## src/rtl/wb_commit_unit_if.sv

```systemverilog
// Writeback bus: M-stage bundle in, aux result channel, register-file write port out.
// The master side drives the bundle and aux offers; the slave side is the commit unit.
interface wb_commit_unit_if #(
  parameter int unsigned DATA_W    = 32,
  parameter int unsigned REG_AW    = 5,
  parameter int unsigned AUX_DEPTH = 4
);
  localparam int unsigned CNT_W = $clog2(AUX_DEPTH) + 1;

  logic              in_valid;
  logic              in_we;
  logic [REG_AW-1:0] in_dst;
  logic [1:0]        in_res_sel;
  logic [2:0]        in_ld_type;
  logic [1:0]        in_byte_off;
  logic [DATA_W-1:0] in_pc;
  logic [DATA_W-1:0] in_alu;
  logic [DATA_W-1:0] in_mem;

  logic              aux_valid;
  logic              aux_ready;
  logic [REG_AW-1:0] aux_dst;
  logic [DATA_W-1:0] aux_data;

  logic              rf_we;
  logic [REG_AW-1:0] rf_wa;
  logic [DATA_W-1:0] rf_wd;
  logic              rf_src_aux;
  logic [CNT_W-1:0]  aux_count;
  logic              misalign;

  modport master (
    output in_valid, in_we, in_dst, in_res_sel, in_ld_type, in_byte_off,
    output in_pc, in_alu, in_mem,
    output aux_valid, aux_dst, aux_data,
    input  aux_ready,
    input  rf_we, rf_wa, rf_wd, rf_src_aux, aux_count, misalign
  );

  modport slave (
    input  in_valid, in_we, in_dst, in_res_sel, in_ld_type, in_byte_off,
    input  in_pc, in_alu, in_mem,
    input  aux_valid, aux_dst, aux_data,
    output aux_ready,
    output rf_we, rf_wa, rf_wd, rf_src_aux, aux_count, misalign
  );
endinterface

```

## src/rtl/wb_commit_unit.sv

```systemverilog
// Writeback/commit stage: registers the M->W bundle, forms the result, and owns the single
// register-file write port shared with an in-order FIFO of long-latency (aux) results.
module wb_commit_unit #(
  parameter int unsigned DATA_W    = 32,
  parameter int unsigned REG_AW    = 5,
  parameter int unsigned AUX_DEPTH = 4,
  parameter int unsigned LINK_OFS  = 8
) (
  input logic           clk,
  input logic           reset_n,
  wb_commit_unit_if.slave bus
);
  localparam int unsigned PTR_W = $clog2(AUX_DEPTH);
  localparam int unsigned CNT_W = PTR_W + 1;

  typedef struct packed {
    logic              valid;
    logic              we;
    logic [REG_AW-1:0] dst;
    logic [1:0]        sel;
    logic [2:0]        ld;
    logic [1:0]        off;
    logic [DATA_W-1:0] pc;
    logic [DATA_W-1:0] alu;
    logic [DATA_W-1:0] mem;
  } wreg_t;

  wreg_t             r_w;
  logic [REG_AW-1:0] r_q_dst  [AUX_DEPTH];
  logic [DATA_W-1:0] r_q_data [AUX_DEPTH];
  logic [PTR_W-1:0]  r_wp;
  logic [PTR_W-1:0]  r_rp;
  logic [CNT_W-1:0]  r_cnt;

  logic [7:0]        w_byte;
  logic [15:0]       w_half;
  logic [DATA_W-1:0] w_ext;
  logic [DATA_W-1:0] w_result;
  logic              w_pipe_wr;
  logic              w_full;
  logic              w_empty;
  logic              w_push;
  logic              w_pop;
  logic              w_rf_we;
  logic [REG_AW-1:0] w_rf_wa;
  logic [DATA_W-1:0] w_rf_wd;
  logic              w_rf_src_aux;

  // W-reg: no stall, loads every cycle
  always_ff @(posedge clk or negedge reset_n) begin
    if (!reset_n) begin
      r_w <= '0;
    end else begin
      r_w.valid <= bus.in_valid;
      r_w.we    <= bus.in_we;
      r_w.dst   <= bus.in_dst;
      r_w.sel   <= bus.in_res_sel;
      r_w.ld    <= bus.in_ld_type;
      r_w.off   <= bus.in_byte_off;
      r_w.pc    <= bus.in_pc;
      r_w.alu   <= bus.in_alu;
      r_w.mem   <= bus.in_mem;
    end
  end

  // Little-endian lane select; a half load uses only off[1], so a misaligned half still writes
  always_comb begin
    w_byte = 8'(r_w.mem >> {r_w.off, 3'b000});
    w_half = 16'(r_w.mem >> {r_w.off[1], 4'b0000});
    w_ext  = r_w.mem;
    case (r_w.ld)
      3'd1:    w_ext = {{(DATA_W-8){w_byte[7]}}, w_byte};
      3'd2:    w_ext = {{(DATA_W-8){1'b0}}, w_byte};
      3'd3:    w_ext = {{(DATA_W-16){w_half[15]}}, w_half};
      3'd4:    w_ext = {{(DATA_W-16){1'b0}}, w_half};
      default: w_ext = r_w.mem;
    endcase
  end

  always_comb begin
    w_result = r_w.alu;
    case (r_w.sel)
      2'd1:    w_result = w_ext;
      2'd2:    w_result = r_w.pc + DATA_W'(LINK_OFS);
      default: w_result = r_w.alu;
    endcase
  end

  assign w_pipe_wr = r_w.valid & r_w.we & (r_w.dst != '0);
  assign w_full    = (r_cnt == CNT_W'(AUX_DEPTH));
  assign w_empty   = (r_cnt == '0);
  assign w_push    = bus.aux_valid & ~w_full;
  assign w_pop     = ~w_pipe_wr & ~w_empty;

  // Pipeline has priority; aux head drains only in pipe bubbles, dst 0 entries are dropped
  always_comb begin
    w_rf_we      = 1'b0;
    w_rf_wa      = '0;
    w_rf_wd      = '0;
    w_rf_src_aux = 1'b0;
    if (w_pipe_wr) begin
      w_rf_we = 1'b1;
      w_rf_wa = r_w.dst;
      w_rf_wd = w_result;
    end else if (!w_empty) begin
      w_rf_we      = (r_q_dst[r_rp] != '0);
      w_rf_wa      = r_q_dst[r_rp];
      w_rf_wd      = r_q_data[r_rp];
      w_rf_src_aux = 1'b1;
    end
  end

  // FIFO storage carries no reset; occupancy and pointers define validity
  always_ff @(posedge clk) begin
    if (w_push) begin
      r_q_dst[r_wp]  <= bus.aux_dst;
      r_q_data[r_wp] <= bus.aux_data;
    end
  end

  always_ff @(posedge clk or negedge reset_n) begin
    if (!reset_n) begin
      r_wp  <= '0;
      r_rp  <= '0;
      r_cnt <= '0;
    end else begin
      if (w_push) r_wp <= r_wp + PTR_W'(1);
      if (w_pop)  r_rp <= r_rp + PTR_W'(1);
      case ({w_push, w_pop})
        2'b10:   r_cnt <= r_cnt + CNT_W'(1);
        2'b01:   r_cnt <= r_cnt - CNT_W'(1);
        default: r_cnt <= r_cnt;
      endcase
    end
  end

  assign bus.rf_we      = w_rf_we;
  assign bus.rf_wa      = w_rf_wa;
  assign bus.rf_wd      = w_rf_wd;
  assign bus.rf_src_aux = w_rf_src_aux;
  assign bus.aux_ready  = ~w_full;
  assign bus.aux_count  = r_cnt;
  assign bus.misalign   = r_w.valid & (r_w.sel == 2'd1) &
                          ((r_w.ld == 3'd3) | (r_w.ld == 3'd4)) & r_w.off[0];
endmodule
```

## src/flat_wrapper.sv

```systemverilog
// flat-port wrapper written by rule: the top's interface ports become plain ports
module wb_commit_unit_flat 
#(
  parameter int unsigned DATA_W    = 32,
  parameter int unsigned REG_AW    = 5,
  parameter int unsigned AUX_DEPTH = 4,
  parameter int unsigned LINK_OFS  = 8
)
  (clk, reset_n, bus_in_valid, bus_in_we, bus_in_dst, bus_in_res_sel, bus_in_ld_type, bus_in_byte_off, bus_in_pc, bus_in_alu, bus_in_mem, bus_aux_valid, bus_aux_dst, bus_aux_data, bus_aux_ready, bus_rf_we, bus_rf_wa, bus_rf_wd, bus_rf_src_aux, bus_aux_count, bus_misalign);
  wb_commit_unit_if #(.DATA_W(DATA_W), .REG_AW(REG_AW), .AUX_DEPTH(AUX_DEPTH)) bus_i ();
  input logic clk;
  input logic reset_n;
  input wire logic [$bits(bus_i.in_valid)-1:0] bus_in_valid;
  input wire logic [$bits(bus_i.in_we)-1:0] bus_in_we;
  input wire logic [$bits(bus_i.in_dst)-1:0] bus_in_dst;
  input wire logic [$bits(bus_i.in_res_sel)-1:0] bus_in_res_sel;
  input wire logic [$bits(bus_i.in_ld_type)-1:0] bus_in_ld_type;
  input wire logic [$bits(bus_i.in_byte_off)-1:0] bus_in_byte_off;
  input wire logic [$bits(bus_i.in_pc)-1:0] bus_in_pc;
  input wire logic [$bits(bus_i.in_alu)-1:0] bus_in_alu;
  input wire logic [$bits(bus_i.in_mem)-1:0] bus_in_mem;
  input wire logic [$bits(bus_i.aux_valid)-1:0] bus_aux_valid;
  input wire logic [$bits(bus_i.aux_dst)-1:0] bus_aux_dst;
  input wire logic [$bits(bus_i.aux_data)-1:0] bus_aux_data;
  output wire logic [$bits(bus_i.aux_ready)-1:0] bus_aux_ready;
  output wire logic [$bits(bus_i.rf_we)-1:0] bus_rf_we;
  output wire logic [$bits(bus_i.rf_wa)-1:0] bus_rf_wa;
  output wire logic [$bits(bus_i.rf_wd)-1:0] bus_rf_wd;
  output wire logic [$bits(bus_i.rf_src_aux)-1:0] bus_rf_src_aux;
  output wire logic [$bits(bus_i.aux_count)-1:0] bus_aux_count;
  output wire logic [$bits(bus_i.misalign)-1:0] bus_misalign;
  assign bus_i.in_valid = bus_in_valid;
  assign bus_i.in_we = bus_in_we;
  assign bus_i.in_dst = bus_in_dst;
  assign bus_i.in_res_sel = bus_in_res_sel;
  assign bus_i.in_ld_type = bus_in_ld_type;
  assign bus_i.in_byte_off = bus_in_byte_off;
  assign bus_i.in_pc = bus_in_pc;
  assign bus_i.in_alu = bus_in_alu;
  assign bus_i.in_mem = bus_in_mem;
  assign bus_i.aux_valid = bus_aux_valid;
  assign bus_i.aux_dst = bus_aux_dst;
  assign bus_i.aux_data = bus_aux_data;
  assign bus_aux_ready = bus_i.aux_ready;
  assign bus_rf_we = bus_i.rf_we;
  assign bus_rf_wa = bus_i.rf_wa;
  assign bus_rf_wd = bus_i.rf_wd;
  assign bus_rf_src_aux = bus_i.rf_src_aux;
  assign bus_aux_count = bus_i.aux_count;
  assign bus_misalign = bus_i.misalign;
  wb_commit_unit #(.DATA_W(DATA_W), .REG_AW(REG_AW), .AUX_DEPTH(AUX_DEPTH), .LINK_OFS(LINK_OFS)) u_core (.clk(clk), .reset_n(reset_n), .bus(bus_i));
endmodule
```

## config.mk

```make
export PLATFORM = ihp-sg13g2
export DESIGN_NAME = wb_commit_unit_flat
export DESIGN_NICKNAME = d
export VERILOG_FILES = /design/src/rtl/wb_commit_unit_if.sv /design/src/rtl/wb_commit_unit.sv /design/src/flat_wrapper.sv
export SDC_FILE = /design/constraint.sdc
export NUM_CORES = 1
export LEC_CHECK = 0
export BUFFER_PORTS_ARGS = -buffer_cell sg13g2_buf_2
export CAP_MARGIN = 40
export CORE_MARGIN = 17
export CORE_UTILIZATION = 40
export CTS_CLUSTER_SIZE = 5
export DETAILED_ROUTE_END_ITERATION = 8
export GPL_TIMING_DRIVEN = 0
export PLACE_DENSITY = 0.72
export SLEW_MARGIN = 20
export SYNTH_ARGS = -nofsm -noshare
export SYNTH_HDL_FRONTEND = slang
export SYNTH_SLANG_ARGS = --single-unit
```

## constraint.sdc

```tcl
create_clock -name clk -period 2.1 [get_ports clk]
set_input_delay 0.42 -clock clk [delete_from_list [all_inputs] [get_ports clk]]
set_output_delay 0.42 -clock clk [all_outputs]
set_load 0.01 [all_outputs]
```

==> results of run 1 <==
[per-layer routing]
layer / vias to the layer above / global-route usage
Metal5: - / 0
Metal4: 2 / 0.00451
Metal3: 374 / 0.147
Metal2: 4425 / 0.241
Metal1: 4553 / -
[kinds of logic (layout without fill, tap and decap cells)]
logic type,Yosys count,in the layout
DFF,265,265
muxes,190,190
and+or+nand+nor,182,182
AOI/OAI and AO/OA,163,163
buffers and inverters,89,464
xor gates and xnor gates,37,37
other,1,148
[power by group through the flow]
stage	combinational [W]	clock (W)	sequential, W
after floorplan	0.00311	0	0.00932
after global placement	0.00457	0	0.00950
after detailed placement	0.00475	0	0.00954
after CTS	0.00501	0.00590	0.00952
after global routing	0.00542	0.00611	0.00965
final	0.00510	0.00589	0.00953
[Yosys cell counts]
library cell and count:
a21oi_1 40, xnor2_1 19, tiehi 1, nor2_1 34
buf_1 49, a22oi_1 37, nor3_2 1, and4_1 5
buf_8 1, and3_1 2, nand2b_1 8, nand4_1 13
mux2_1 152, mux4_1 38, nor4_2 1, dfrbpq_1 265
and2_1 17, nand3_1 30, xor2_1 18, o21ai_1 47
buf_4 2, or4_1 2, nor2b_1 3, nand3b_1 2
nor4_1 2, a21o_1 21, nor2_2 1, nor3_1 13
buf_2 18, or2_1 4, nand2_1 42, a221oi_1 18
or3_1 2, inv_1 19
[what timing repair did]
action	in CTS	in global routing
gates resized for setup	120	47
pin swaps	45	62
endpoints found under the setup margin	38	53
setup buffers	34	29
[metrics by stage]
step	std cells	util	instance area (um2)
finish	1449	0.539	28900
global route	1449	0.539	28900
CTS	1427	0.532	28600
detailed placement	1339	0.467	25100
global placement	1267	0.458	24600
floorplan	1074	-	22800
[final timing paths]
kind	startpoint	end	slack, ps
worst max-delay path	u_core.r_w[97]	bus_rf_wd[23]	-50
worst min-delay path	bus_in_valid	u_core.r_w[109]	170
worst max register to register	u_core.bus.aux_count[0]	u_core.r_q_data[2][23]	130
worst min register to register	u_core.r_q_data[0][3]	u_core.r_q_data[0][3]	310
max in group asynchronous	reset_n	u_core.r_w[52]	900
min in group asynchronous	reset_n	u_core.r_w[85]	580
[flip-flops by register name, indices dropped and copies added (netlist names)]
signal and count:
u_core.bus.aux_count 3, u_core.r_q_data 128, u_core.r_q_dst 20, u_core.r_rp 2, u_core.r_w 110, u_core.r_wp 2
[cell type report]
class	count	area share
sequential	265	0.450
tie	148	0.0371
buffer	58	0.0206
inverter	19	0.00420
timing repair buffer	322	0.110
clock buffer	65	0.0951
multi-input combinational	572	0.283
==> metrics.txt, run 1 <==
minimum clock period after layout 2150 ps; Clock Pin Slew Worst Setup and Hold Paths 20 ps; CTS buffer count 62; Max clock buf depth 3; area of the multi-input gates 0.00820 mm2; Internal 0.0159 W; Metal4 Routed Length 2790 um; PwrDens 709 mW/mm2; WL Metal3 23100 um; failing checks negative setup slack; xor/xnor share of the synthesized area 0.0247; Synth area leader dfrbpq_1; Critical Path RT 1680 ps; Compound-Gate Fraction of Synth Area 0.0790; Pins Over Slew Limit 0; via/cell ratio 6.46; Initial Utilization 0.405; Reg power frac 0.464; max-cap violation count 0; commonest non-fill, non-tap cell in the layout dfrbpq_1; actual slew at the worst max-slew pin 298 ps; post-synthesis mux area share 0.193; Max VDD drop 5.50 mV; CTS tree done; Tap Cells 0; Root Buffer buf_8; ANT cells 0; final worst slack -54.2 ps; setup violators final 12; DRT Wirelength 53500 um; syn avg cell area 23.5 um2; hold_buf cts 0; WP data arrival 1730 ps; die outline height 267 um; Power Total 0.0205 W; largest family of logic cells by synthesized area multiplexers; hold_ws 175 ps; max-fanout violation count 0; Max Freq 464 MHz; setup_tns -267 ps; Max Used Layer Metal5; Area contributors post-synth dfrbpq_1 60%, mux2_1 13%, mux4_1 6.7%, o21ai_1 2.0%, a22oi_1 1.8%; crit path max fanout 6; first-pass GRT wire length 76700 um; Register Area 0.0130 mm2; # DRC 0; Final Cycle Share 1.03; outcome finished, violations left; Metal2 WL 27600 um; share of layout cells above drive strength 1 0.270; post-place setup slack -406 ps; CP top delay family simple AND/OR/NAND/NOR gates; P&R area growth vs syn 33.1%; GRT overflow 0; most frequent cells in the layout 247 x dfrbpq_1, 235 x buf_2, 152 x mux2_1; CP endpoint kind primary output; post-synthesis simple-gate area fraction 0.0746; Num Clock Sinks 265; mapped cell area 0.0217 mm2; core area 0.0537 mm2; Worst Hold Class in -> reg; filler instances 2735; Synth top area share 0.597; nets@finish 1598; RSZ-0062 raised after global routing yes; sequential area share after synthesis 0.597; switch share 0.224; Setup crit start kind flip-flop; largest net degree at the start of global routing 9; Crit Path Class reg -> out; r2r worst-path depth 11; Worst Skew 13.0 ps; Rel. slew slack 0.881; instance count on the critical path 9; worst skew pair latency 330 ps; Crit-path slowest cell nand4_1; final hold vios 0; #FFs+latches synth 265; vias in the first global route 9439; num rows 61; placer congestion estimate 0.534; post-synthesis cell type count 34; crit-path cells buf_8, mux4_1, nand3_1, nand3_1, buf_2, a21oi_2, or2_1, nand4_1, buf_2; CP bufs+invs 3; port bufs 193; Yosys Warn Count 1; initial antenna violation count 0; max incr delay on CP 240 ps; P_sw 0.00459 W; via count 9354; Post-Syn Instances 927; post-route ant nets 0; Die Area 0.0714 mm2; H-tree levels 3; clock power share 0.287; total track usage 0.0954; Logic pwr share 0.248; hpwl dp 41600 um; Leak 1800 nW; initial drt markers 687; drt pass-1 iters 5; die width 267 um; Hold Path Cell Cnt 1; WL per Instance 36.9 um; io pins 194
(Power assumes the default switching activity.)
==> run 2, diff against run 1 <==
CORE_UTILIZATION = 30   (was 40)
PLACE_DENSITY = 0.59   (was 0.72)
==> run 2 against run 1 <==
Effect of this change: the flow still finishes with violations (negative setup slack); design area grew 0.34%; global-route usage shrank 1.6 points; clock-buffer cell count is the same; register-to-register slack gained 20 ps.
==> metrics.txt, run 2 (synthesis gave the netlist of run 1 again) <==
Metal2 WL 29300 um (was 27600 um); Metal4 GRT Util 0.00212 (was 0.00451); area of the multi-input gates 0.00824 mm2 (was 0.00820 mm2); Max VDD drop 9.99 mV (was 5.50 mV); Metal2 GRT Util 0.196 (was 0.241); die width 303 um (was 267 um); outcome finished, violations left (unchanged); largest registers u_core.r_q_data: 128 flops, u_core.r_w: 110 flops, u_core.r_q_dst: 20 flops (unchanged); hpwl dp 44500 um (was 41600 um); HP Start bus_in_alu[10] (was bus_in_valid); hold_buf cts 0 (unchanged); final hold vios 0 (unchanged); Final Cycle Share 1.05 (was 1.03); Clock Pin Slew Worst Setup and Hold Paths 20 ps (about the same); Max Freq 453 MHz (was 464 MHz); GR Util Metal3 0.125 (was 0.147); Crit Path Class reg -> out (unchanged); CTS buffer count 62 (unchanged); via/cell ratio 6.22 (was 6.46); Rel. slew slack 0.863 (was 0.881); via count 9048 (was 9354); placer congestion estimate 0.525 (was 0.534); DRT Wirelength 56600 um (was 53500 um); initial drt markers 679 (was 687); Register Area 0.0130 mm2 (about the same); Critical Path RT 1680 ps (about the same); Setup crit start kind flip-flop (unchanged); worst skew pair latency 330 ps (about the same); total track usage 0.0790 (was 0.0954); H-tree levels 3 (unchanged); WL Metal3 25200 um (was 23100 um); crit path launch u_core.r_w[71] (was u_core.r_w[97]); core area 0.0711 mm2 (was 0.0537 mm2); Die Area 0.0920 mm2 (was 0.0714 mm2); RSZ-0062 raised after global routing yes (unchanged); die outline height 303 um (was 267 um); CP endpoint kind primary output (unchanged); share of layout cells above drive strength 1 0.279 (was 0.270); busiest layer in global routing Metal2 (unchanged); Tap Cells 0 (unchanged); Worst Hold Class in -> reg (unchanged); post-route ant nets 0 (unchanged); ANT cells 0 (unchanged); GRT overflow 0 (unchanged); fin area 0.0290 mm2 (was 0.0289 mm2); placed cell count 1337 (was 1339); Worst Skew 8.27 ps (was 13.0 ps); Initial Utilization 0.306 (was 0.405); max-fanout violation count 0 (unchanged); io pins 194 (unchanged); final worst slack -110 ps (was -54.2 ps); failing checks negative setup slack (unchanged); Metal4 Routed Length 2090 um (was 2790 um); first-pass GRT wire length 80600 um (was 76700 um); Top reg by flops u_core.r_q_data (unchanged); minimum clock period after layout 2210 ps (was 2150 ps); Root Buffer buf_8 (unchanged); max reg flops 128 (unchanged); PwrDens 706 mW/mm2 (was 709 mW/mm2); Max clock buf depth 3 (unchanged); largest net degree at the start of global routing 9 (unchanged); most frequent cells in the layout 246 x dfrbpq_1, 241 x buf_2, 152 x mux2_1 (was 247 x dfrbpq_1, 235 x buf_2, 152 x mux2_1); # DRC 0 (unchanged); Layout Utilization 0.408 (was 0.539); crit path max fanout 4 (was 6); WL per Instance 38.9 um (was 36.9 um); vias in the first global route 9604 (was 9439); initial antenna violation count 0 (unchanged); CTS tree done (unchanged); Pins Over Slew Limit 0 (unchanged); actual slew at the worst max-slew pin 344 ps (was 298 ps); drt pass-1 iters 5 (unchanged); P&R area growth vs syn 33.5% (was 33.1%); commonest non-fill, non-tap cell in the layout dfrbpq_1 (unchanged); Post-DP Area 0.0251 mm2 (about the same); Num Clock Sinks 265 (unchanged); filler instances 4256 (was 2735); r2r startpoint u_core.bus.aux_count[0] (unchanged); max-cap violation count 0 (unchanged); port bufs 193 (unchanged); num rows 70 (was 61); Leak 2850 nW (was 1800 nW); WP data arrival 1790 ps (was 1730 ps); nets@finish 1604 (was 1598); post-place setup slack -522 ps (was -406 ps); final cell count without fillers 1455 (was 1449); setup violators final 12 (unchanged)
run 2: per-stage QoR:
stage	hold WS (ps)	total power, W	setup TNS (ps)
final	175	0.0205	-429
after global routing	127	0.0213	-3560
after CTS	135	0.0205	-986
after detailed placement	310	0.0144	-8850
after global placement	303	0.0142	-5650
after floorplan	290	0.0124	0
run 2: cell type report:
| class | instances | share of cell area |
|---|---|---|
| Clock buffer | 65 | 0.0948 |
| Tie cell | 148 | 0.0370 |
| Sequential cell | 265 | 0.448 |
| Buffer | 58 | 0.0196 |
| Multi-Input combinational cell | 572 | 0.284 |
| Timing Repair Buffer | 328 | 0.113 |
| Inverter | 19 | 0.00419 |
run 2: worst max-delay path, cell delays in order (launching register included):
cell and delay [ps]:
dfrbpq_2 180, nand4_1 110, buf_4 110, or4_1 190, buf_8 100, nor3_2 100
xnor2_1 160, nand2_1 90, nand4_1 240, buf_2 160
run 2: path summary, 6_finish.rpt:
kind                                          end  slack, ps  cells past startpoint
setup / recovery                    bus_rf_wd[25]       -110                      9
hold / removal                     u_core.r_w[42]        170                      1
setup reg to reg           u_core.r_q_data[2][16]        150                     11
hold reg to reg             u_core.r_q_data[3][8]        310                      1
max in group asynchronous          u_core.r_w[77]        850                      5
min in group asynchronous          u_core.r_w[74]        530                      2
run 2: report_power, final:
part	switching (W)	internal, W
sequential	0.000566	0.00893
combinational	0.00227	0.00281
clock	0.00176	0.00415
run 2: timing repair:
action                                  in CTS  in global routing
setup buffers                               52                 20
resized for setup                          133                 57
gates cloned                                 0                  0
endpoints found under the setup margin      38                 40
pin swaps                                   54                 61
run 2: per-layer routing:
| metal | up-vias | share of wire |
|---|---|---|
| Metal5 | - | 0 |
| Metal4 | 0 | 0.037 |
| Metal1 | 4558 | - |
| Metal2 | 4226 | 0.52 |
| Metal3 | 264 | 0.45 |
==> run 3, diff against run 2 <==
CTS_CLUSTER_DIAMETER = 60   (was unset)
TNS_END_PERCENT = 50   (was unset)
==> run 3 against run 2 <==
Effect of this change: the flow still finishes with violations (negative setup slack); design area decreased by 0.20%; core utilization decreased by 0.082 points; highest routed layer is now Metal5; critical endpoint is now bus_rf_wd[27]; power increased by 0.45%; register-to-register slack about the same.
==> metrics.txt, run 3 (synthesis gave the netlist of run 1 again) <==
r2r worst-path depth 11 (unchanged); final worst slack -84.6 ps (was -110 ps); nets@finish 1605 (was 1604); Die Area 0.0920 mm2 (unchanged); largest net degree at the start of global routing 9 (unchanged); placer congestion estimate 0.525 (unchanged); WP data arrival 1760 ps (was 1790 ps); Rel. slew slack 0.876 (was 0.863); die width 303 um (unchanged); RSZ-0062 raised after global routing yes (unchanged); total track usage 0.0790 (about the same); PwrDens 711 mW/mm2 (was 706 mW/mm2); CTS tree done (unchanged); r2r startpoint u_core.bus.aux_count[0] (unchanged); Crit-path slowest cell or4_1 (was nand4_1); crit path max fanout 5 (was 4); Tap Cells 0 (unchanged); # DRC 0 (unchanged); CP endpoint bus_rf_wd[27] (was bus_rf_wd[25]); most frequent cells in the layout 251 x dfrbpq_1, 238 x buf_2, 152 x mux2_1 (was 246 x dfrbpq_1, 241 x buf_2, 152 x mux2_1); CP endpoint kind primary output (unchanged); max incr delay on CP 240 ps (about the same); crit-path cells nand4_1, buf_4, or4_1, buf_8, nor3_1, xnor2_1, a221oi_1, a21oi_2, buf_2 (was nand4_1, buf_4, or4_1, buf_8, nor3_2, xnor2_1, nand2_1, nand4_1, buf_2); num rows 70 (unchanged); largest registers u_core.r_q_data: 128 flops, u_core.r_w: 110 flops, u_core.r_q_dst: 20 flops (unchanged); filler instances 4262 (was 4256); Worst Hold Class in -> reg (unchanged); Reg2Reg Setup Slack 160 ps (was 150 ps); final cell count without fillers 1459 (was 1455); Setup crit start kind flip-flop (unchanged); initial drt markers 684 (was 679); Worst Skew 15.6 ps (was 8.27 ps); first-pass GRT wire length 80400 um (was 80600 um); Max clock buf depth 3 (unchanged); commonest non-fill, non-tap cell in the layout dfrbpq_1 (unchanged); max-fanout violation count 0 (unchanged); P&R area growth vs syn 33.2% (was 33.5%); GRT overflow 0 (unchanged); area of the multi-input gates 0.00821 mm2 (was 0.00824 mm2); post-place setup slack -522 ps (unchanged); Root Buffer buf_8 (unchanged); max-cap violation count 0 (unchanged); CTS buffer count 64 (was 62); vias in the first global route 9609 (was 9604); post-route ant nets 0 (unchanged); Max VDD drop 9.68 mV (was 9.99 mV); failing checks negative setup slack (unchanged); Final Cycle Share 1.04 (was 1.05); actual slew at the worst max-slew pin 311 ps (was 344 ps); Critical Path RT 1680 ps (about the same); Clock Pin Slew Worst Setup and Hold Paths 20 ps (about the same); ANT cells 0 (unchanged); Reg2Reg Capture Point u_core.r_q_data[2][16] (unchanged); Num Clock Sinks 265 (unchanged); drt pass-1 iters 5 (unchanged); Max Freq 458 MHz (was 453 MHz); final hold vios 0 (unchanged); share of layout cells above drive strength 1 0.272 (was 0.279); Pins Over Slew Limit 0 (unchanged); die outline height 303 um (unchanged); via count 9099 (was 9048); H-tree levels 3 (unchanged); WL per Instance 38.8 um (was 38.9 um); placed cell count 1337 (unchanged); outcome finished, violations left (unchanged); Register Area 0.0130 mm2 (about the same); io pins 194 (unchanged); Leak 2860 nW (was 2850 nW); worst skew pair latency 340 ps (was 330 ps); Initial Utilization 0.306 (unchanged); port bufs 193 (unchanged); initial antenna violation count 0 (unchanged); Crit Path Class reg -> out (unchanged); setup violators final 12 (unchanged); hpwl dp 44500 um (unchanged); Top reg by flops u_core.r_q_data (unchanged); core area 0.0711 mm2 (unchanged); minimum clock period after layout 2180 ps (was 2210 ps); crit path launch u_core.r_w[71] (unchanged); via/cell ratio 6.24 (was 6.22); max reg flops 128 (unchanged); DRT Wirelength 56600 um (about the same)
run 3: cell types whose count changed in the layout (fill, tap and decap cells not counted), moves of 2 or more:
cell,delta
dfrbpq_1,+5
dfrbpq_2,-5
buf_4,+4
buf_1,+3
buf_2,-3
buf_8,-2
inv_2,+2
nand2_1,+2
nand2_2,-2
nand2b_1,+2
nand2b_2,-2
run 3: cell type report:
class	count	share of cell area
inverter	19	0.00401
multi-input combinational	572	0.283
clock inverter	3	0.000626
buffer	58	0.0198
sequential	265	0.449
timing repair buffer	327	0.110
clock buffer	67	0.0966
tie	148	0.0371
run 3: how the worst min path moves through the flow:
| stage | depth (start not counted) | endpoint | start |
|---|---|---|---|
| after floorplan | 1 | u_core.r_wp[1] | u_core.r_wp[1] |
| after global placement | 1 | u_core.r_wp[0] | u_core.r_wp[0] |
| after detailed placement | 1 | u_core.r_q_dst[0][3] | u_core.r_q_dst[0][3] |
| after CTS | 1 | u_core.r_w[31] | bus_in_mem[31] |
| after global routing | 1 | u_core.r_w[42] | bus_in_alu[10] |
| final | 1 | u_core.r_w[0] | bus_in_mem[0] |
run 3: power by group:
group / internal, W / switching [W]
combinational: 0.00282 / 0.00226
clock: 0.00422 / 0.00179
sequential: 0.00893 / 0.000567
run 3: critical path, delay by kind of cell, from the launching register on:
kind,cells,cell delay (ps)
AOI/OAI and AO/OA,2,320
xor gates and xnor gates,1,170
and+or+nand+nor,3,460
buffers and inverters,3,310
DFF,1,180
run 3: timing repair:
| item | in CTS | in global routing |
|---|---|---|
| setup endpoints to repair | 38 | 38 |
| setup buffers | 50 | 21 |
| hold endpoints to repair | 0 | 0 |
| resized for setup | 130 | 43 |
| pin swaps | 47 | 46 |
| hold buffers | 0 | 0 |
run 3: metal layers:
layer,up-vias,part of all wire,wire [um],global-route usage
Metal5,-,0.00025,14,0
Metal3,284,0.44,25100,0.125
Metal1,4570,-,-,-
Metal4,2,0.043,2450,0.00314
Metal2,4243,0.51,29000,0.196
run 3: per-stage QoR:
stage / area, um2 / hold WS (ps) / TNS (ps) / total power [W] / util
6_report: 29000 / 165 / -583 / 0.0206 / 0.407
3_5_place_dp: 25100 / 310 / -8850 / 0.0144 / 0.353
2_1_floorplan: 22800 / 290 / 0 / 0.0124 / -
4_1_cts: 28700 / 135 / -1090 / 0.0206 / 0.404
5_1_grt: 29000 / 121 / -3980 / 0.0214 / 0.407
3_3_place_gp: 24600 / 303 / -5650 / 0.0142 / 0.345
